[config.mk]
export PLATFORM = asap7
export DESIGN_NAME = ula_muldiv_ctrl_flat
export DESIGN_NICKNAME = d
export VERILOG_FILES = /design/src/rtl/ula_muldiv_ctrl_pkg.sv /design/src/rtl/ula_muldiv_ctrl_if.sv /design/src/rtl/ula_muldiv_ctrl_core.sv /design/src/rtl/ula_muldiv_ctrl.sv /design/src/flat_wrapper.sv
export SDC_FILE = /design/constraint.sdc
export NUM_CORES = 1
export LEC_CHECK = 0
export BUFFER_PORTS_ARGS = -buffer_cell BUFx2_ASAP7_75t_R
export CORE_UTILIZATION = 30
export CORNER = BC
export CTS_CLUSTER_DIAMETER = 20
export DETAILED_ROUTE_END_ITERATION = 8
export PLACE_DENSITY = 0.57
export SYNTH_ARGS = -nofsm -noshare
export SYNTH_HDL_FRONTEND = slang
export SYNTH_SLANG_ARGS = --single-unit
[constraint.sdc]
# times in ps, capacitances in fF
create_clock -name clock -period 880 [get_ports clock]
set_input_delay 44 -clock clock [delete_from_list [all_inputs] [get_ports clock]]
set_output_delay 44 -clock clock [all_outputs]
set_load 1 [all_outputs]
[src/rtl/ula_muldiv_ctrl_pkg.sv]
// Shared encodings for the EX-stage ALU control and HI/LO mul/div unit.
package ula_pkg;

    localparam logic [3:0] OP_AND  = 4'b0000;
    localparam logic [3:0] OP_OR   = 4'b0001;
    localparam logic [3:0] OP_ADD  = 4'b0010;
    localparam logic [3:0] OP_SLL  = 4'b0011;
    localparam logic [3:0] OP_SRA  = 4'b0100;
    localparam logic [3:0] OP_SRL  = 4'b0101;
    localparam logic [3:0] OP_SUB  = 4'b0110;
    localparam logic [3:0] OP_SLT  = 4'b0111;
    localparam logic [3:0] OP_LUI  = 4'b1000;
    localparam logic [3:0] OP_SRAV = 4'b1010;
    localparam logic [3:0] OP_AUX  = 4'b1011;
    localparam logic [3:0] OP_NOR  = 4'b1100;
    localparam logic [3:0] OP_XOR  = 4'b1101;
    localparam logic [3:0] OP_SLLV = 4'b1110;
    localparam logic [3:0] OP_SRLV = 4'b1111;

    localparam logic [3:0] ALU_ADD   = 4'b0000;
    localparam logic [3:0] ALU_SUB   = 4'b0001;
    localparam logic [3:0] ALU_RTYPE = 4'b0010;
    localparam logic [3:0] ALU_SLT   = 4'b0011;
    localparam logic [3:0] ALU_AND   = 4'b0100;
    localparam logic [3:0] ALU_OR    = 4'b0101;
    localparam logic [3:0] ALU_XOR   = 4'b0110;
    localparam logic [3:0] ALU_AUX   = 4'b0111;
    localparam logic [3:0] ALU_LUI   = 4'b1000;

    localparam logic [5:0] F_SLL   = 6'b000000;
    localparam logic [5:0] F_SRL   = 6'b000010;
    localparam logic [5:0] F_SRA   = 6'b000011;
    localparam logic [5:0] F_SLLV  = 6'b000100;
    localparam logic [5:0] F_SRLV  = 6'b000110;
    localparam logic [5:0] F_SRAV  = 6'b000111;
    localparam logic [5:0] F_MFHI  = 6'b010000;
    localparam logic [5:0] F_MTHI  = 6'b010001;
    localparam logic [5:0] F_MFLO  = 6'b010010;
    localparam logic [5:0] F_MTLO  = 6'b010011;
    localparam logic [5:0] F_MULT  = 6'b011000;
    localparam logic [5:0] F_MULTU = 6'b011001;
    localparam logic [5:0] F_DIV   = 6'b011010;
    localparam logic [5:0] F_DIVU  = 6'b011011;
    localparam logic [5:0] F_ADD   = 6'b100000;
    localparam logic [5:0] F_SUB   = 6'b100010;
    localparam logic [5:0] F_AND   = 6'b100100;
    localparam logic [5:0] F_OR    = 6'b100101;
    localparam logic [5:0] F_XOR   = 6'b100110;
    localparam logic [5:0] F_NOR   = 6'b100111;
    localparam logic [5:0] F_SLT   = 6'b101010;
    localparam logic [5:0] F_SLTU  = 6'b101011;

    typedef enum logic [1:0] {
        MF_ULA = 2'b00,
        MF_HI  = 2'b01,
        MF_LO  = 2'b10
    } mf_sel_e;

    typedef enum logic [2:0] {
        ST_IDLE,
        ST_MUL,
        ST_DIV,
        ST_FIX,
        ST_DONE
    } state_e;

    // Matches func[1:0] of the MULT/MULTU/DIV/DIVU group.
    typedef enum logic [1:0] {
        K_MULT  = 2'b00,
        K_MULTU = 2'b01,
        K_DIV   = 2'b10,
        K_DIVU  = 2'b11
    } kind_e;

endpackage

[src/rtl/ula_muldiv_ctrl_if.sv]
// EX-stage bundle between the pipeline and the ALU control / HI-LO unit.
interface ula_muldiv_ctrl_if #(parameter int DATA_W = 32);
    logic              valid;
    logic [3:0]        AluOp;
    logic [5:0]        func;
    logic [DATA_W-1:0] rs_val;
    logic [DATA_W-1:0] rt_val;
    logic [3:0]        op;
    logic              stall;
    logic [1:0]        mf_sel;
    logic [DATA_W-1:0] hi;
    logic [DATA_W-1:0] lo;

    modport master (
        output valid, AluOp, func, rs_val, rt_val,
        input  op, stall, mf_sel, hi, lo
    );

    modport slave (
        input  valid, AluOp, func, rs_val, rt_val,
        output op, stall, mf_sel, hi, lo
    );
endinterface

[src/rtl/ula_muldiv_ctrl_core.sv]
// Iterative shift-add multiplier / restoring divider with HI/LO registers.
module ula_muldiv_core
    import ula_pkg::*;
#(
    parameter int DATA_W = 32
) (
    input  logic              i_clk,
    input  logic              i_rst,
    input  logic              i_start,
    input  kind_e             i_kind,
    input  logic [DATA_W-1:0] i_rs,
    input  logic [DATA_W-1:0] i_rt,
    input  logic              i_step,
    input  logic              i_fix,
    input  logic              i_mthi,
    input  logic              i_mtlo,
    output logic              o_done,
    output logic [DATA_W-1:0] o_hi,
    output logic [DATA_W-1:0] o_lo
);
    localparam int CW = $clog2(DATA_W) + 1;

    logic [DATA_W-1:0]   r_a;
    logic [2*DATA_W-1:0] r_acc;
    logic [DATA_W-1:0]   r_rem;
    logic [CW-1:0]       r_cnt;
    logic                r_srs;
    logic                r_srt;
    logic                r_div;
    logic [DATA_W-1:0]   r_hi;
    logic [DATA_W-1:0]   r_lo;

    logic                w_signed;
    logic                w_is_div;
    logic                w_rs_neg;
    logic                w_rt_neg;
    logic [DATA_W-1:0]   w_rs_mag;
    logic [DATA_W-1:0]   w_rt_mag;
    logic [DATA_W:0]     w_sum;
    logic [DATA_W:0]     w_shl;
    logic [DATA_W:0]     w_trial;
    logic                w_ge;
    logic [2*DATA_W-1:0] w_prod;
    logic [DATA_W-1:0]   w_quo;
    logic [DATA_W-1:0]   w_rem;

    assign w_signed = (i_kind == K_MULT) || (i_kind == K_DIV);
    assign w_is_div = (i_kind == K_DIV) || (i_kind == K_DIVU);
    assign w_rs_neg = w_signed & i_rs[DATA_W-1];
    assign w_rt_neg = w_signed & i_rt[DATA_W-1];
    assign w_rs_mag = w_rs_neg ? -i_rs : i_rs;
    assign w_rt_mag = w_rt_neg ? -i_rt : i_rt;

    // Multiply: upper half accumulates, multiplier bits shift out of the bottom.
    assign w_sum = {1'b0, r_acc[2*DATA_W-1:DATA_W]}
                 + (r_acc[0] ? {1'b0, r_a} : '0);

    // Divide: quotient bits shift into acc[DATA_W-1:0] as dividend bits leave.
    assign w_shl   = {r_rem, r_acc[DATA_W-1]};
    assign w_trial = w_shl - {1'b0, r_a};
    assign w_ge    = ~w_trial[DATA_W];

    assign w_prod = (r_srs ^ r_srt) ? -r_acc : r_acc;
    assign w_quo  = (r_srs ^ r_srt) ? -r_acc[DATA_W-1:0] : r_acc[DATA_W-1:0];
    assign w_rem  = r_srs ? -r_rem : r_rem;

    assign o_done = (r_cnt == CW'(DATA_W - 1));
    assign o_hi   = r_hi;
    assign o_lo   = r_lo;

    always_ff @(posedge i_clk or posedge i_rst) begin
        if (i_rst) begin
            r_a   <= '0;
            r_acc <= '0;
            r_rem <= '0;
            r_cnt <= '0;
            r_srs <= 1'b0;
            r_srt <= 1'b0;
            r_div <= 1'b0;
            r_hi  <= '0;
            r_lo  <= '0;
        end else begin
            if (i_start) begin
                r_cnt <= '0;
                r_div <= w_is_div;
                r_srs <= w_rs_neg;
                r_srt <= w_rt_neg;
                r_rem <= '0;
                r_a   <= w_is_div ? w_rt_mag : w_rs_mag;
                r_acc <= {{DATA_W{1'b0}}, w_is_div ? w_rs_mag : w_rt_mag};
                if (w_is_div && (i_rt == '0)) begin
                    r_hi <= i_rs;
                    r_lo <= '1;
                end
            end else if (i_step) begin
                r_cnt <= r_cnt + CW'(1);
                if (r_div) begin
                    r_rem <= w_ge ? w_trial[DATA_W-1:0] : w_shl[DATA_W-1:0];
                    r_acc[DATA_W-1:0] <= {r_acc[DATA_W-2:0], w_ge};
                end else begin
                    r_acc <= {w_sum, r_acc[DATA_W-1:1]};
                end
            end else if (i_fix) begin
                if (r_div) begin
                    r_hi <= w_rem;
                    r_lo <= w_quo;
                end else begin
                    r_hi <= w_prod[2*DATA_W-1:DATA_W];
                    r_lo <= w_prod[DATA_W-1:0];
                end
            end
            if (i_mthi) r_hi <= i_rs;
            if (i_mtlo) r_lo <= i_rs;
        end
    end

endmodule

[src/rtl/ula_muldiv_ctrl.sv]
// ALU op decode plus sequencer, stall and result select for the HI/LO unit.
module ula_muldiv_ctrl
    import ula_pkg::*;
#(
    parameter int DATA_W = 32
) (
    input  logic         clock,
    input  logic         reset,
    ula_muldiv_ctrl_if.slave bus
);
    state_e     r_state;
    state_e     w_next;
    logic [3:0] w_op;
    logic       w_rtype;
    logic       w_muldiv;
    logic       w_start;
    logic       w_stall;
    logic       w_step;
    logic       w_done;
    mf_sel_e    w_mf;

    assign w_rtype  = (bus.AluOp == ALU_RTYPE);
    assign w_muldiv = w_rtype && (bus.func[5:2] == F_MULT[5:2]);
    assign w_start  = bus.valid && w_muldiv && (r_state == ST_IDLE);
    assign w_step   = (r_state == ST_MUL) || (r_state == ST_DIV);
    assign w_stall  = w_start || w_step || (r_state == ST_FIX);

    always_comb begin
        w_op = OP_AND;
        case (bus.AluOp)
            ALU_ADD: w_op = OP_ADD;
            ALU_SUB: w_op = OP_SUB;
            ALU_SLT: w_op = OP_SLT;
            ALU_LUI: w_op = OP_LUI;
            ALU_AND: w_op = OP_AND;
            ALU_OR:  w_op = OP_OR;
            ALU_XOR: w_op = OP_XOR;
            ALU_AUX: w_op = OP_AUX;
            ALU_RTYPE: begin
                case (bus.func)
                    F_SLLV:         w_op = OP_SLLV;
                    F_SRLV:         w_op = OP_SRLV;
                    F_SRAV:         w_op = OP_SRAV;
                    F_SRA:          w_op = OP_SRA;
                    F_SRL:          w_op = OP_SRL;
                    F_SLL:          w_op = OP_SLL;
                    F_ADD:          w_op = OP_ADD;
                    F_SUB:          w_op = OP_SUB;
                    F_AND:          w_op = OP_AND;
                    F_OR:           w_op = OP_OR;
                    F_XOR:          w_op = OP_XOR;
                    F_NOR:          w_op = OP_NOR;
                    F_SLT, F_SLTU:  w_op = OP_SLT;
                    default:        w_op = OP_AND;
                endcase
            end
            default: w_op = OP_AND;
        endcase
    end

    always_comb begin
        w_mf = MF_ULA;
        if (w_rtype && (bus.func == F_MFHI)) w_mf = MF_HI;
        if (w_rtype && (bus.func == F_MFLO)) w_mf = MF_LO;
    end

    always_comb begin
        w_next = r_state;
        case (r_state)
            ST_IDLE: begin
                if (w_start) begin
                    if (!bus.func[1])            w_next = ST_MUL;
                    else if (bus.rt_val == '0)   w_next = ST_DONE;
                    else                         w_next = ST_DIV;
                end
            end
            ST_MUL, ST_DIV: if (w_done) w_next = ST_FIX;
            ST_FIX:  w_next = ST_DONE;
            ST_DONE: w_next = ST_IDLE;
            default: w_next = ST_IDLE;
        endcase
    end

    always_ff @(posedge clock or posedge reset) begin
        if (reset) r_state <= ST_IDLE;
        else       r_state <= w_next;
    end

    ula_muldiv_core #(.DATA_W(DATA_W)) u_core (
        .i_clk   (clock),
        .i_rst   (reset),
        .i_start (w_start),
        .i_kind  (kind_e'(bus.func[1:0])),
        .i_rs    (bus.rs_val),
        .i_rt    (bus.rt_val),
        .i_step  (w_step),
        .i_fix   (r_state == ST_FIX),
        .i_mthi  (bus.valid && !w_stall && w_rtype && (bus.func == F_MTHI)),
        .i_mtlo  (bus.valid && !w_stall && w_rtype && (bus.func == F_MTLO)),
        .o_done  (w_done),
        .o_hi    (bus.hi),
        .o_lo    (bus.lo)
    );

    assign bus.op     = w_op;
    assign bus.stall  = w_stall;
    assign bus.mf_sel = w_mf;

endmodule

[src/flat_wrapper.sv]
// flat-port wrapper written by rule: the top's interface ports become plain ports
module ula_muldiv_ctrl_flat import ula_pkg::*;
#(
    parameter int DATA_W = 32
)
  (clock, reset, bus_valid, bus_AluOp, bus_func, bus_rs_val, bus_rt_val, bus_op, bus_stall, bus_mf_sel, bus_hi, bus_lo);
  ula_muldiv_ctrl_if #(.DATA_W(DATA_W)) bus_i ();
  input  logic clock;
  input  logic reset;
  input wire logic [$bits(bus_i.valid)-1:0] bus_valid;
  input wire logic [$bits(bus_i.AluOp)-1:0] bus_AluOp;
  input wire logic [$bits(bus_i.func)-1:0] bus_func;
  input wire logic [$bits(bus_i.rs_val)-1:0] bus_rs_val;
  input wire logic [$bits(bus_i.rt_val)-1:0] bus_rt_val;
  output wire logic [$bits(bus_i.op)-1:0] bus_op;
  output wire logic [$bits(bus_i.stall)-1:0] bus_stall;
  output wire logic [$bits(bus_i.mf_sel)-1:0] bus_mf_sel;
  output wire logic [$bits(bus_i.hi)-1:0] bus_hi;
  output wire logic [$bits(bus_i.lo)-1:0] bus_lo;
  assign bus_i.valid = bus_valid;
  assign bus_i.AluOp = bus_AluOp;
  assign bus_i.func = bus_func;
  assign bus_i.rs_val = bus_rs_val;
  assign bus_i.rt_val = bus_rt_val;
  assign bus_op = bus_i.op;
  assign bus_stall = bus_i.stall;
  assign bus_mf_sel = bus_i.mf_sel;
  assign bus_hi = bus_i.hi;
  assign bus_lo = bus_i.lo;
  ula_muldiv_ctrl #(.DATA_W(DATA_W)) u_core (.clock(clock), .reset(reset), .bus(bus_i));
endmodule
== Yosys cells after proc, flatten, opt, wreduce, memory -nomap -nowiden ==
Memories as Yosys holds them, arrays and structs flattened.
Cells that the tools add are included.

* Register bits: 204
* Word-level logic and storage cells: 117
* Input port bits: 77
* Memory bits (read-only): 256
* Memories kept: 1
* Output and inout port bits: 71

{| class="wikitable"
|+ Memory list
! name !! words !! bits a word !! read ports !! clocked after memory_dff !! write ports !! RTL line !! text
|-
| (no name shown) || 64 || 4 || 1 || 0 || 0 || ula_muldiv_ctrl.sv:40 || <nowiki>case (bus.func)</nowiki>
|}

* $add $sub $neg: 8
* Reductions and logical operators: 30
* Mux-type cells: 38
* Bitwise operators: 4
* Eq/ne operators: 25

{| class="wikitable"
|+ Operators by type and width
! kind !! count
|-
| two-way mux 32 bit || 25
|-
| two-way mux 64 bit || 3
|-
| negation 32 bit || 4
|-
| negation 64 bit || 1
|-
| adder 32 x 32 -> 33 bit || 1
|-
| subtractor 33 x 32 -> 33 bit || 1
|-
| zero test 32 bit || 1
|-
| one-hot mux 4 bit (8 select lines) || 1
|-
| equality test 6 x 5 -> 1 bit, second input constant || 5
|-
| equality test 4 x 3 -> 1 bit, second input constant || 4
|-
| two-way mux 3 bit || 4
|-
| two-way mux 6 bit || 2
|-
| logical AND 1 bit || 10
|-
| one-hot mux 3 bit (3 select lines) || 1
|-
| equality test 4 x 2 -> 1 bit, second input constant || 2
|-
| adder 6 x 1 -> 6 bit, second input constant || 1
|-
| equality test 3 x 2 -> 1 bit, second input constant || 2
|-
| != test 3 x 2 -> 1 bit, second input constant || 2
|-
| != test 3 bit, second input constant || 2
|-
| AND reduction 2 bit || 3
|-
| AND reduction 3 bit || 2
|-
| nonzero test 3 bit || 2
|-
| logical OR 1 bit || 5
|-
| equality test 2 bit, second input constant || 2
|-
| other kinds (16) || 19
|}

== Longest topological paths before layout ==
Gate-level depths: netlist of the first run.

* Word-level depth: 12
* Gate-level depth with buffers: 19
* Gate-level depth less buffers: 14

== Hierarchy ==
Synthesis of the first run repeated with hierarchy kept, for this count alone.

* Cell total of the unflattened synthesis: 2335
* Area, all modules: 293.772 sq um

{| class="wikitable"
|+ By module, submodules not included
! module !! seq. area each (sq um) !! area each (sq um) !! cells each !! instances
|-
| ula_muldiv_core || 76.195 || 284.674 || 2246 || 1
|-
| ula_muldiv_ctrl || 1.137 || 9.098 || 89 || 1
|}

== Worst setup path after synthesis of the first run ==
OpenSTA, ideal clock, no wires.

* Path type: reg-to-reg
* Start point: register u_core.u_core.r_acc[0]
* End point: register u_core.u_core.r_acc[61]
* Setup slack: 392.1 ps
* Library setup time: 15.8 ps
* Clock period less this slack: 487.9 ps
* Data required time: 864.2 ps
* Buffers on the path: 6
* Stages on the path, launching flop included: 20
* Data arrival time: 472.2 ps
* Cell sequence: DFFASRHQNx1 > BUFx2 > BUFx2 > BUFx2 > BUFx2 > BUFx2 > BUFx2 > NOR2x1 > FAx1 > OR2x2 > MAJx2 > OAI21x1 > AO32x1 > OA21x2 > AO21x1 > AO221x1 > AO21x1 > AO21x1 > XNOR2x2 > OAI22x1

* Word-level cells in the longest chain between the ends: 5

{| class="wikitable"
|+ Ends and longest elaborated chain
! what !! RTL line !! text
|-
| start, declared || ula_muldiv_ctrl_core.sv:24 || <nowiki>logic [2*DATA_W-1:0] r_acc;</nowiki>
|-
| start signal, assigned || ula_muldiv_ctrl_core.sv:90 || <nowiki>r_acc <= {{DATA_W{1'b0}}, w_is_div ? w_rs_mag : w_rt_mag};</nowiki>
|-
| start signal, assigned by index || ula_muldiv_ctrl_core.sv:99 || <nowiki>r_acc[DATA_W-1:0] <= {r_acc[DATA_W-2:0], w_ge};</nowiki>
|-
| start signal, assigned || ula_muldiv_ctrl_core.sv:101 || <nowiki>r_acc <= {w_sum, r_acc[DATA_W-1:1]};</nowiki>
|-
| two-way mux 32 bit || ula_muldiv_ctrl_core.sv:56 || <nowiki>+ (r_acc[0] ? {1'b0, r_a} : '0);</nowiki>
|-
| adder 32 x 32 -> 33 bit || ula_muldiv_ctrl_core.sv:56 ||
|-
| two-way mux 32 bit || ula_muldiv_ctrl_core.sv:97 || <nowiki>if (r_div) begin</nowiki>
|-
| two-way mux 64 bit || ula_muldiv_ctrl_core.sv:95 || <nowiki>end else if (i_step) begin</nowiki>
|-
| two-way mux 64 bit || ula_muldiv_ctrl_core.sv:83 || <nowiki>if (i_start) begin</nowiki>
|}

No other way between the ends. The select of a mux whose other input is x is not followed.
A chain may end at the register's enable or synchronous reset.

== Worst setup path in the final report of the first run ==
* Start point: register u_core.r_state[2]
* End point: register u_core.u_core.r_hi[31] (netlist: u_core.u_core.o_hi[31])

* Word-level cells in the longest chain between the ends: 10
* Elaborated cells on any way between the ends: 18
* Classes of those cells: eq/ne (5); mux (2); reduce/logical (11)

{| class="wikitable"
|+ Ends and longest elaborated chain
! what !! RTL line !! text
|-
| start, declared || ula_muldiv_ctrl.sv:11 || <nowiki>state_e r_state;</nowiki>
|-
| start signal, assigned || ula_muldiv_ctrl.sv:86 || <nowiki>else r_state <= w_next;</nowiki>
|-
| equality test 3 x 1 -> 1 bit (tied with other cells) || ula_muldiv_ctrl.sv:25 || <nowiki>assign w_step = (r_state == ST_MUL) || (r_state == ST_DIV);</nowiki>
|-
| logical OR 1 bit / logical AND 1 bit (equally long branches) || ula_muldiv_ctrl.sv:25, ula_muldiv_ctrl.sv:24 ||
|-
| logical OR 1 bit (2 in a row) || ula_muldiv_ctrl.sv:26 || <nowiki>assign w_stall = w_start || w_step || (r_state == ST_FIX);</nowiki>
|-
| zero test 1 bit || ula_muldiv_ctrl.sv:98 || <nowiki>.i_mthi (bus.valid && !w_stall && w_rtype && (bus.func == F_MTHI)),</nowiki>
|-
| logical AND 1 bit (3 in a row) || ula_muldiv_ctrl.sv:98 ||
|-
| != test 3 x 2 -> 1 bit (no line) (tied with other cells) || -- ||
|-
| AND reduction 3 bit (no line) || -- ||
|-
| end signal, assigned || ula_muldiv_ctrl_core.sv:105 || <nowiki>r_hi <= w_rem;</nowiki>
|-
| end signal, assigned || ula_muldiv_ctrl_core.sv:108 || <nowiki>r_hi <= w_prod[2*DATA_W-1:DATA_W];</nowiki>
|-
| end signal, assigned || ula_muldiv_ctrl_core.sv:112 || <nowiki>if (i_mthi) r_hi <= i_rs;</nowiki>
|-
| end, declared || ula_muldiv_ctrl_core.sv:30 || <nowiki>logic [DATA_W-1:0] r_hi;</nowiki>
|}

Several ways; a longest one is shown, not always the timed one.

==> impl_metrics.yaml, run 1 <==
synthesis:
  ys_seq_area_share_pct: 26.4
  synth_top_cell_by_area: "DFFASRHQNx1"
  synthesis.area_um2: 293
  synth_seq_cells: 204
  async_flop_share_pct: 100
  postSynthCellCount: 2300
  synth_cell_type_count: 41
  ys.warnings.count: 1
  synth-main-ff-cell: "DFFASRHQNx1"
  avgSynthCellArea_um2: 0.127
  synth_top_area_share_pct: 26.4
  yosys-top-cells-area: "DFFASRHQNx1, XNOR2x2, AO21x1"
clock_tree:
  ctsResizeCount: 0
  clock-sinks: 204
  cts.reportedPaths.clkPinSlew_ps: 17
  post_cts_hold_buffer_count: 30
  clockBufferDepth: 3
  cts-root-buf: "BUFx8"
  cts_setup_buffers: 0
  tritoncts: "built"
  htreeDepth: 1
  cts_inserted_buffers: 14
  clk_latency_ps: 66
layout:
  design_area_um2: 316
  area_growth_pct: 7.89
  antenna_cells: 0
  layout.cells.most_common_list: "AO21x1, XNOR2x2, DFFASRHQNx1, TIEHIx1, INVx1"
  fin_util_pct: 32.6
  final_common_cell: "AO21x1"
  finalNetCount: 2603
  drive_gt1_share_pct: 36.6
routing:
  postRouteWirelength_um: 8900
  drtPass1Iterations: 4
  ant_nets: 0
  drc: 0
  wl_m2_um: 3600
  wl_m4_um: 912
  post_drt_wl_per_cell_um: 3.15
  num_vias: 23600
  drt-initial-drc-count: 559
  vias_per_cell: 8.39
  dr_wl_m3_um: 4200
setup_path:
  cp_max_fo: 35
  worstSetupPathType: "register to register"
  cp-end-kind: "register"
  cp-start-kind: "register"
  rrSetupSlack_ps: 384
  worstPathArrival_ps: 544
  required_ps: 928
sta:
  finalClockSkew_ps: 5.56
  max_freq_mhz: 2020
  holdWs_ps: 6.34
  fin_ws_ps: 384
  rsz0062_at_grt: "false"
  post-route-period-util_pct: 56.4
  tightest_slew_ps: 269
  finalHoldViolations: 0
  fin_setup_tns_ps: 0
  setup_viol: 0
  slew_viol_final: 0
  finalCriticalPeriod_ps: 496
  relSlewSlack_pct: 16.0
floorplan:
  die_w_um: 33.3
  die_h_um: 33.3
  io_pins: 148
  row_count: 115
  core_um2: 969
  die_area_um2: 1110
  start_util_pct: 30.2
grt:
  grt_pass1_wl_um: 12700
  grt_overflow_total: 0
  grt_usage_pct: 9.26
  grt_max_degree: 98
  first_global_vias: 19600
place:
  portBuffers: 147
  dp_hpwl_um: 6720
  gp_congestion: 0.614
  pre_cts_ws_ps: 345
  place_area_um2: 309
power_and_ir_drop:
  p_comb_share_pct: 56.3
  power.switching_uw: 775
  p_sw_share_pct: 39.7
  leakagePower_nw: 201
  power_density_nw_per_um2: 6180
  seqPwrFrac_pct: 28.4
  peakVddDrop_v: 0.00236
  internal_power_mw: 1.18
  power_frac_clock_pct: 15.4
status:
  outcome: "completed"
run:
  drv_cap: 0
worst_hold_path:
  hp-class: "input port to register"
state kept, by name (all words and copies together), names as in the netlist:
name	flops
u_core.r_state	3
u_core.u_core.r_srt	1
u_core.u_core.r_cnt	6
u_core.u_core.r_srs	1
u_core.u_core.o_lo	32
u_core.u_core.r_div	1
u_core.u_core.o_hi	32
u_core.u_core.r_rem	32
u_core.u_core.r_a	32
u_core.u_core.r_acc	64
cells in the mapped netlist (all sizes together) (64+ instances only):
master and instances:
NAND2 105, INV 195, AND3 114, XNOR2 207
BUF 186, AND2 128, OA211 76, NOR2 83
AO21 283, DFFASRHQN 204, OR3 64, OA21 130
metal layers:
| layer | share of wire (%) | vias up | GRT usage [%] |
|---|---|---|---|
| M5 | 2.0 | 2 | 1.37 |
| M2 | 40 | 13600 | 23.6 |
| M4 | 10 | 143 | 1.90 |
| M7 | 0 | - | 0 |
| M3 | 47 | 1576 | 18.2 |
| M1 | - | 8338 | - |
| M6 | 0 | 0 | 0 |
through the flow:
stage | total power, mW | instances
finish | 1.95 | 2820
global route | 2.01 | 2820
CTS | 1.94 | 2820
detailed placement | 1.64 | 2766
global placement | 1.64 | 2766
floorplan | 1.53 | 2503
critical path, cell delays in order, from the launching register on:
cell and delay, ps:
DFFASRHQNx1 60, AND3x1 25, AND4x1 36, NAND2x2 36, AND2x2 53, AND4x1 31, NAND2x1 57, NAND2x1 84
OA211x2 63, AOI21x1 10
cells by family after synthesis:
logic type | share of synthesized area (%)
DFF | 26.4
xor gates and xnor gates | 14.6
buffers and inverters | 7.65
other | 0.0149
adders and majority gates | 1.66
and+or+nand+nor | 20.7
AOI/OAI and AO/OA | 29.0
path summary, 6_finish.rpt:
kind                                                    start                                   to  cells past startpoint
max                             u_core.r_state[2]$_DFFE_PP0P_   u_core.u_core.o_hi[31]$_DFFE_PP0P_                      9
min                                             bus_rs_val[1]    u_core.u_core.o_lo[1]$_DFFE_PP0P_                      2
max reg2reg                     u_core.r_state[2]$_DFFE_PP0P_   u_core.u_core.o_hi[31]$_DFFE_PP0P_                      9
min reg2reg                u_core.u_core.o_hi[31]$_DFFE_PP0P_   u_core.u_core.o_hi[31]$_DFFE_PP0P_                      1
max in group asynchronous                               reset    u_core.u_core.r_a[16]$_DFFE_PP0P_                      4
min in group asynchronous                               reset  u_core.u_core.r_acc[62]$_DFFE_PP0P_                      3
power by group through the flow:
stage | sequential [mW] | combinational, mW | clock (mW)
2_1_floorplan | 0.449 | 1.08 | 0
3_3_place_gp | 0.558 | 1.08 | 0
3_5_place_dp | 0.557 | 1.08 | 0
4_1_cts | 0.551 | 1.09 | 0.301
5_1_grt | 0.561 | 1.13 | 0.311
6_report | 0.554 | 1.10 | 0.300
area by class of cell:
| cell class | count | area, um^2 |
|---|---|---|
| Fill cell | 4723 | 653 |
| Sequential cell | 204 | 77.3 |
| Inverter | 195 | 8.60 |
| Tap cell | 288 | 8.40 |
| Clock inverter | 4 | 0.335 |
| Clock buffer | 20 | 5.00 |
| Multi-Input combinational cell | 1714 | 193 |
| Timing Repair Buffer | 191 | 14.2 |
| Tie cell | 204 | 8.92 |
Power figures use the tool's default switching activity.
==> run 2: changes to the inputs <==
==> constraint.sdc (replaced) <==
# times in ps, capacitances in fF
create_clock -name clock -period 460 [get_ports clock]
set_input_delay 23 -clock clock [delete_from_list [all_inputs] [get_ports clock]]
set_output_delay 23 -clock clock [all_outputs]
set_load 1 [all_outputs]
==> run 2 against run 1 <==
Net effect: the run now ends with slew limit unresolved; utilization grew 0.98 points; sequential cell count is the same; non-clock buffer count grew 112; routed wire length grew 1.2%; die area is the same; count of clock-buffer cells in the layout shrank 2; clock skew grew 1.4 ps; clock power grew 96%; critical path depth shrank 5; global-route usage grew 0.14 points; largest cell class unchanged; largest power group unchanged.
==> impl_metrics.yaml, run 2 (same netlist as run 1, synthesis figures left out) <==
layout:
  largest_reg_flops: 64
  fill_cells: 4730
  finalNetCount: 2715
  antenna_cells: 0
  layout.cells.most_common_list: "AO21x1, BUFx2, XNOR2x2, DFFASRHQNx1, TIEHIx1"
  area_growth_pct: 11.1
  final_common_cell: "AO21x1"
  regMostFlops: "u_core.u_core.r_acc"
  drive_gt1_share_pct: 39.3
  design_area_um2: 326
  final_cell_count_no_fill: 2932
floorplan:
  die_area_um2: 1110
  io_pins: 148
  die_h_um: 33.3
  row_count: 115
  die_w_um: 33.3
  start_util_pct: 30.2
  core_um2: 969
clock_tree:
  clk_latency_ps: 67
  clockBufferDepth: 3
  tritoncts: "built"
  clock-sinks: 204
  cts.reportedPaths.clkPinSlew_ps: 17
  ctsResizeCount: 0
  cts-root-buf: "BUFx8"
  cts_setup_buffers: 0
  cts_inserted_buffers: 14
  htreeDepth: 1
place:
  placed_cells: 2798
  place_area_um2: 312
  gp_congestion: 0.584
  portBuffers: 147
  dp_hpwl_um: 7000
grt:
  grt_overflow_total: 0
  grt_max_degree: 86
  grt_usage_pct: 9.40
  first_global_vias: 19800
  grt_pass1_wl_um: 12800
sta:
  post-route-period-util_pct: 90.6
  fin_setup_tns_ps: 0
  holdWs_ps: 1.85
  slew_viol_final: 39
  finalCriticalPeriod_ps: 417
  setup_viol: 0
  finalHoldViolations: 0
  max_freq_mhz: 2400
  relSlewSlack_pct: -15.1
  rsz0062_at_grt: "false"
  tightest_slew_ps: 368
  finalClockSkew_ps: 7.00
setup_path:
  cp-end-kind: "register"
  worstPathArrival_ps: 471
  cp_max_fo: 85
  worstSetupPathType: "register to register"
  cp-start-kind: "register"
  required_ps: 515
routing:
  postRouteWirelength_um: 9010
  drt-initial-drc-count: 608
  post_drt_wl_per_cell_um: 3.07
  drtPass1Iterations: 6
  ant_nets: 0
  vias_per_cell: 8.15
  wl_m4_um: 848
  dr_wl_m3_um: 4240
  drc: 0
  num_vias: 23900
  wl_m2_um: 3720
status:
  violations: "slew limit"
  outcome: "complete, but fails checks"
power_and_ir_drop:
  leakagePower_nw: 210
  power_density_nw_per_um2: 11500
  peakVddDrop_v: 0.00456
run:
  drv_cap: 0
worst_hold_path:
  hp-class: "input port to register"
-- run 2: metrics by stage --
step	setup WS (ps)	total power, mW	utilization (%)
after detailed placement	43.3	3.14	32.2
after global routing	37.0	3.87	33.6
after floorplan	1.60	2.93	-
final	43.2	3.76	33.6
after CTS	55.2	3.74	33.6
after global placement	43.4	3.14	32.2
-- run 2: final timing paths --
kind	from	end	slack, ps	cells past startpoint
setup reg to reg	u_core.u_core.r_div$_DFFE_PP0P_	u_core.u_core.r_acc[54]$_DFFE_PP0P_	43	4
max in group asynchronous	reset	u_core.u_core.r_acc[22]$_DFFE_PP0P_	309	6
hold / removal	bus_rs_val[4]	u_core.u_core.o_lo[4]$_DFFE_PP0P_	2	4
hold reg to reg	u_core.u_core.o_hi[12]$_DFFE_PP0P_	u_core.u_core.o_hi[12]$_DFFE_PP0P_	39	1
setup / recovery	u_core.u_core.r_div$_DFFE_PP0P_	u_core.u_core.r_acc[54]$_DFFE_PP0P_	43	4
min in group asynchronous	reset	u_core.u_core.r_acc[61]$_DFFE_PP0P_	8	5
-- run 2: critical path, cell delays in order (launching register included) --
cell	delay (ps)
DFFASRHQNx1	46
BUFx6f	24
NAND2x1	170
BUFx6f	40
OAI22x1	11
-- run 2: layer usage --
layer	track usage, %	part of all wire, %	up-vias
M1	-	-	8562
M2	23.9	41	13800
M3	18.4	47	1436
M4	1.99	9.4	143
M5	1.49	2.2	0
M6	0	0	0
M7	0	0	-
-- run 2: what timing repair did --
| action | 4_1_cts | 5_1_grt |
|---|---|---|
| setup endpoints to repair | 0 | 0 |
| endpoints found under the hold margin | 132 | 2 |
| hold buffers | 109 | 1 |
-- run 2: power breakdown --
part	leakage, nW	internal [mW]	switching [mW]
Clock	5.42	0.312	0.277
Combinational	181	1.22	0.896
Sequential	23.5	0.734	0.316
Total	210	2.27	1.49
-- run 2: final cells by class --
cell class / instances / area (um^2) / share of cell area, %
clock buffers: 18 / 4.96 / 1.52
clock inverters: 6 / 0.802 / 0.246
inverters: 195 / 8.60 / 2.64
flip-flops and latches: 204 / 77.3 / 23.8
tie cells: 204 / 8.92 / 2.74
well taps: 288 / 8.40 / 2.58
repair buffers: 303 / 23.3 / 7.15
multi-input cells: 1714 / 193 / 59.4
==> run 3: changes to the inputs <==
--- a/config.mk
+++ b/config.mk
@@ -6,11 +6,13 @@
 export NUM_CORES = 1
 export LEC_CHECK = 0
 export BUFFER_PORTS_ARGS = -buffer_cell BUFx2_ASAP7_75t_R
-export CORE_UTILIZATION = 30
+export CORE_UTILIZATION = 50
 export CORNER = BC
 export CTS_CLUSTER_DIAMETER = 20
 export DETAILED_ROUTE_END_ITERATION = 8
-export PLACE_DENSITY = 0.57
+export PLACE_DENSITY = 0.8
 export SYNTH_ARGS = -nofsm -noshare
 export SYNTH_HDL_FRONTEND = slang
+export SYNTH_HIERARCHICAL = 1
+export SYNTH_MINIMUM_KEEP_SIZE = 0
 export SYNTH_SLANG_ARGS = --single-unit
==> run 3 against run 2 <==
Net effect: the flow now finishes without violations; hold slack improved by 0.59 ps; sequential share of layout area increased by 0.46 points; worst setup slack got worse by 24 ps; critical path depth increased by 10; sequential cell count unchanged; critical path type unchanged; highest routed layer is now M6.
==> impl_metrics.yaml, run 3 <==
status:
  outcome: "completed"
layout:
  antenna_cells: 0
  largest_reg_flops: 64
  ff_latch_area_um2: 77.3
  regMostFlops: "u_core/u_core/r_acc"
  layout.cells.most_common_list: "AO21x1, BUFx2, DFFASRHQNx1, TIEHIx1, XNOR2x2"
  multi_input_area_um2: 194
  fill_cells: 2805
  drive_gt1_share_pct: 39.4
  finalNetCount: 2704
  final_common_cell: "AO21x1"
  area_growth_pct: 8.73
  fin_util_pct: 54.9
clock_tree:
  cts_inserted_buffers: 14
  cts-root-buf: "BUFx8"
  cts.reportedPaths.clkPinSlew_ps: 15
  clock-sinks: 204
  clk_latency_ps: 65
  htreeDepth: 1
  tritoncts: "built"
  clockBufferDepth: 3
synthesis:
  synth_seq_cells: 204
  postSynthCellCount: 2335
  yosysMostFrequentCell: "AO21x1"
  avgSynthCellArea_um2: 0.126
  ys_seq_area_share_pct: 26.3
  async_flop_share_pct: 100
  synth_top_area_share_pct: 26.3
  yosys-top-cells-area: "DFFASRHQNx1, XNOR2x2, AO21x1"
  synth-main-ff-cell: "DFFASRHQNx1"
  synth_common_cells: "AO21x1, DFFASRHQNx1, XNOR2x2"
  ys.warnings.count: 34
  synth_cell_type_count: 40
  synth_top_cell_by_area: "DFFASRHQNx1"
  synthesis.area_um2: 294
sta:
  tightest_slew_ps: 299
  holdWs_ps: 2.43
  relSlewSlack_pct: 6.69
  slew_viol_final: 0
  finalCriticalPeriod_ps: 441
  setup_viol: 0
  post-route-period-util_pct: 95.9
  finalClockSkew_ps: 6.63
  finalHoldViolations: 0
  rsz0062_at_grt: "false"
  max_freq_mhz: 2270
setup_path:
  reg2reg_from: "u_core/u_core/r_a[0]$_DFFE_PP0P_"
  cp-start-kind: "register"
  cp-startpoint: "u_core/u_core/r_a[0]$_DFFE_PP0P_"
  slowest_delay_ps: 60
  crit_chain: "INVx1 > AND2x2 > FAx1 > MAJx2 > MAJx2 > AO22x1 > AO21x1 > AOI21x1 > NOR3x1 > AO21x1 > XNOR2x2 > BUFx6f > NAND3x1 > AO32x1"
  worstPathArrival_ps: 489
  worstSetupPathType: "register to register"
  cp-end-kind: "register"
  required_ps: 507
  cp_max_fo: 31
  worst_path_max_delay_cell: "DFFASRHQNx1"
routing:
  num_vias: 24400
  ant_nets: 0
  drtPass1Iterations: 4
  post_drt_wl_per_cell_um: 2.88
  drc: 0
  vias_per_cell: 8.70
  drt-initial-drc-count: 731
  postRouteWirelength_um: 8080
power_and_ir_drop:
  power.switching_mw: 2.29
  leakagePower_nw: 207
  power_frac_clock_pct: 10.5
  power_density_nw_per_um2: 16900
  seqPwrFrac_pct: 25.0
  p_comb_share_pct: 64.4
  internal_power_mw: 3.12
  p_sw_share_pct: 42.3
  peakVddDrop_v: 0.00663
run:
  drv_cap: 0
floorplan:
  row_count: 89
  core_um2: 581
  start_util_pct: 50.5
  die_area_um2: 688
  io_pins: 148
  die_w_um: 26.2
  die_h_um: 26.2
place:
  portBuffers: 147
  gp_congestion: 0.658
  dp_hpwl_um: 6140
grt:
  first_global_vias: 21000
  grt_pass1_wl_um: 11900
  grt_overflow_total: 0
  grt_max_degree: 106
  grt_usage_pct: 13.4
worst_hold_path:
  hp-class: "input port to register"
  worstHoldStart: "bus_rt_val[3]"
==> run 3: changes by cell type in the layout (fill, tap and decap cells not counted), moves of 23 or more <==
cell / delta
AND2x2: +62
BUFx2: -23
AOI211x1: -25
NAND2x1: -24
AO221x1: -23
OA21x2: -41
OR3x1: +36
==> run 3: worst paths after layout <==
path / end / cells past startpoint / slack [ps]
hold / removal: u_core/u_core/r_acc[3]$_DFFE_PP0P_ / 4 / 2
setup reg to reg: u_core/u_core/r_rem[7]$_DFFE_PP0P_ / 14 / 19
max in group asynchronous: u_core/u_core/o_lo[30]$_DFFE_PP0P_ / 7 / 331
min in group asynchronous: u_core/u_core/r_cnt[5]$_DFFE_PP0P_ / 6 / 7
setup / recovery: u_core/u_core/r_rem[7]$_DFFE_PP0P_ / 14 / 19
hold reg to reg: u_core/u_core/o_hi[31]$_DFFE_PP0P_ / 1 / 40
==> run 3: what timing repair did <==
item / CTS / global route
resized for setup: 0 / 0
hold buffers: 80 / 5
hold endpoints to repair: 86 / 5
setup buffers: 0 / 0
==> run 3: through the flow <==
stage | area [um^2] | TNS, ps | total power, mW | setup WS (ps) | cells
final | 319 | 0 | 5.41 | 18.7 | 2810
after CTS | 319 | 0 | 5.35 | 45.5 | 2805
after global placement | 308 | 0 | 4.71 | 5.94 | 2702
after global routing | 319 | 0 | 5.54 | 20.4 | 2810
after detailed placement | 308 | -1.22 | 4.77 | -1.22 | 2702
after floorplan | 303 | 0 | 4.38 | 4.81 | 2537
==> run 3: worst max-delay path: cells and delay by family, from the launching register on <==
| kind | cells | cell delay [ps] |
|---|---|---|
| xor gates and xnor gates | 1 | 34 |
| DFF | 1 | 60 |
| adders and majority gates | 3 | 72 |
| buffers and inverters | 2 | 42 |
| and+or+nand+nor | 3 | 71 |
| AOI/OAI and AO/OA | 5 | 112 |
==> run 3: logic make-up after synthesis <==
| kind of cell | synth area share (%) |
|---|---|
| other cells | 0.0298 |
| flops | 26.3 |
| buf+inv | 7.71 |
| xor+xnor | 14.1 |
| compound gates | 26.9 |
| simple gates | 22.9 |
| fa+ha+maj | 1.97 |
==> run 3: routing by layer <==
layer / GRT usage (%) / up-vias / wire, um
M3: 26.4 / 2400 / 3790
M2: 30.7 / 13300 / 2530
M5: 2.83 / 14 / 248
M6: 0 / 0 / 6
M4: 6.05 / 225 / 1510
M1: - / 8533 / -
M7: 0 / - / 0
==> run 3: power by group through the flow <==
stage	registers [mW]	clock network [mW]	logic [mW]
after floorplan	1.14	0	3.23
after global placement	1.35	0	3.36
after detailed placement	1.36	0	3.41
after CTS	1.34	0.566	3.44
after global routing	1.37	0.585	3.59
final	1.35	0.570	3.49
==> run 3: area by class of cell <==
cell class / instances / area share [%]
clock inverter: 4 / 0.205
sequential: 204 / 24.2
clock buffer: 19 / 1.52
timing repair buffer: 269 / 6.42
inverter: 187 / 2.57
multi-input combinational: 1745 / 60.7
tap: 178 / 1.63
tie: 204 / 2.79
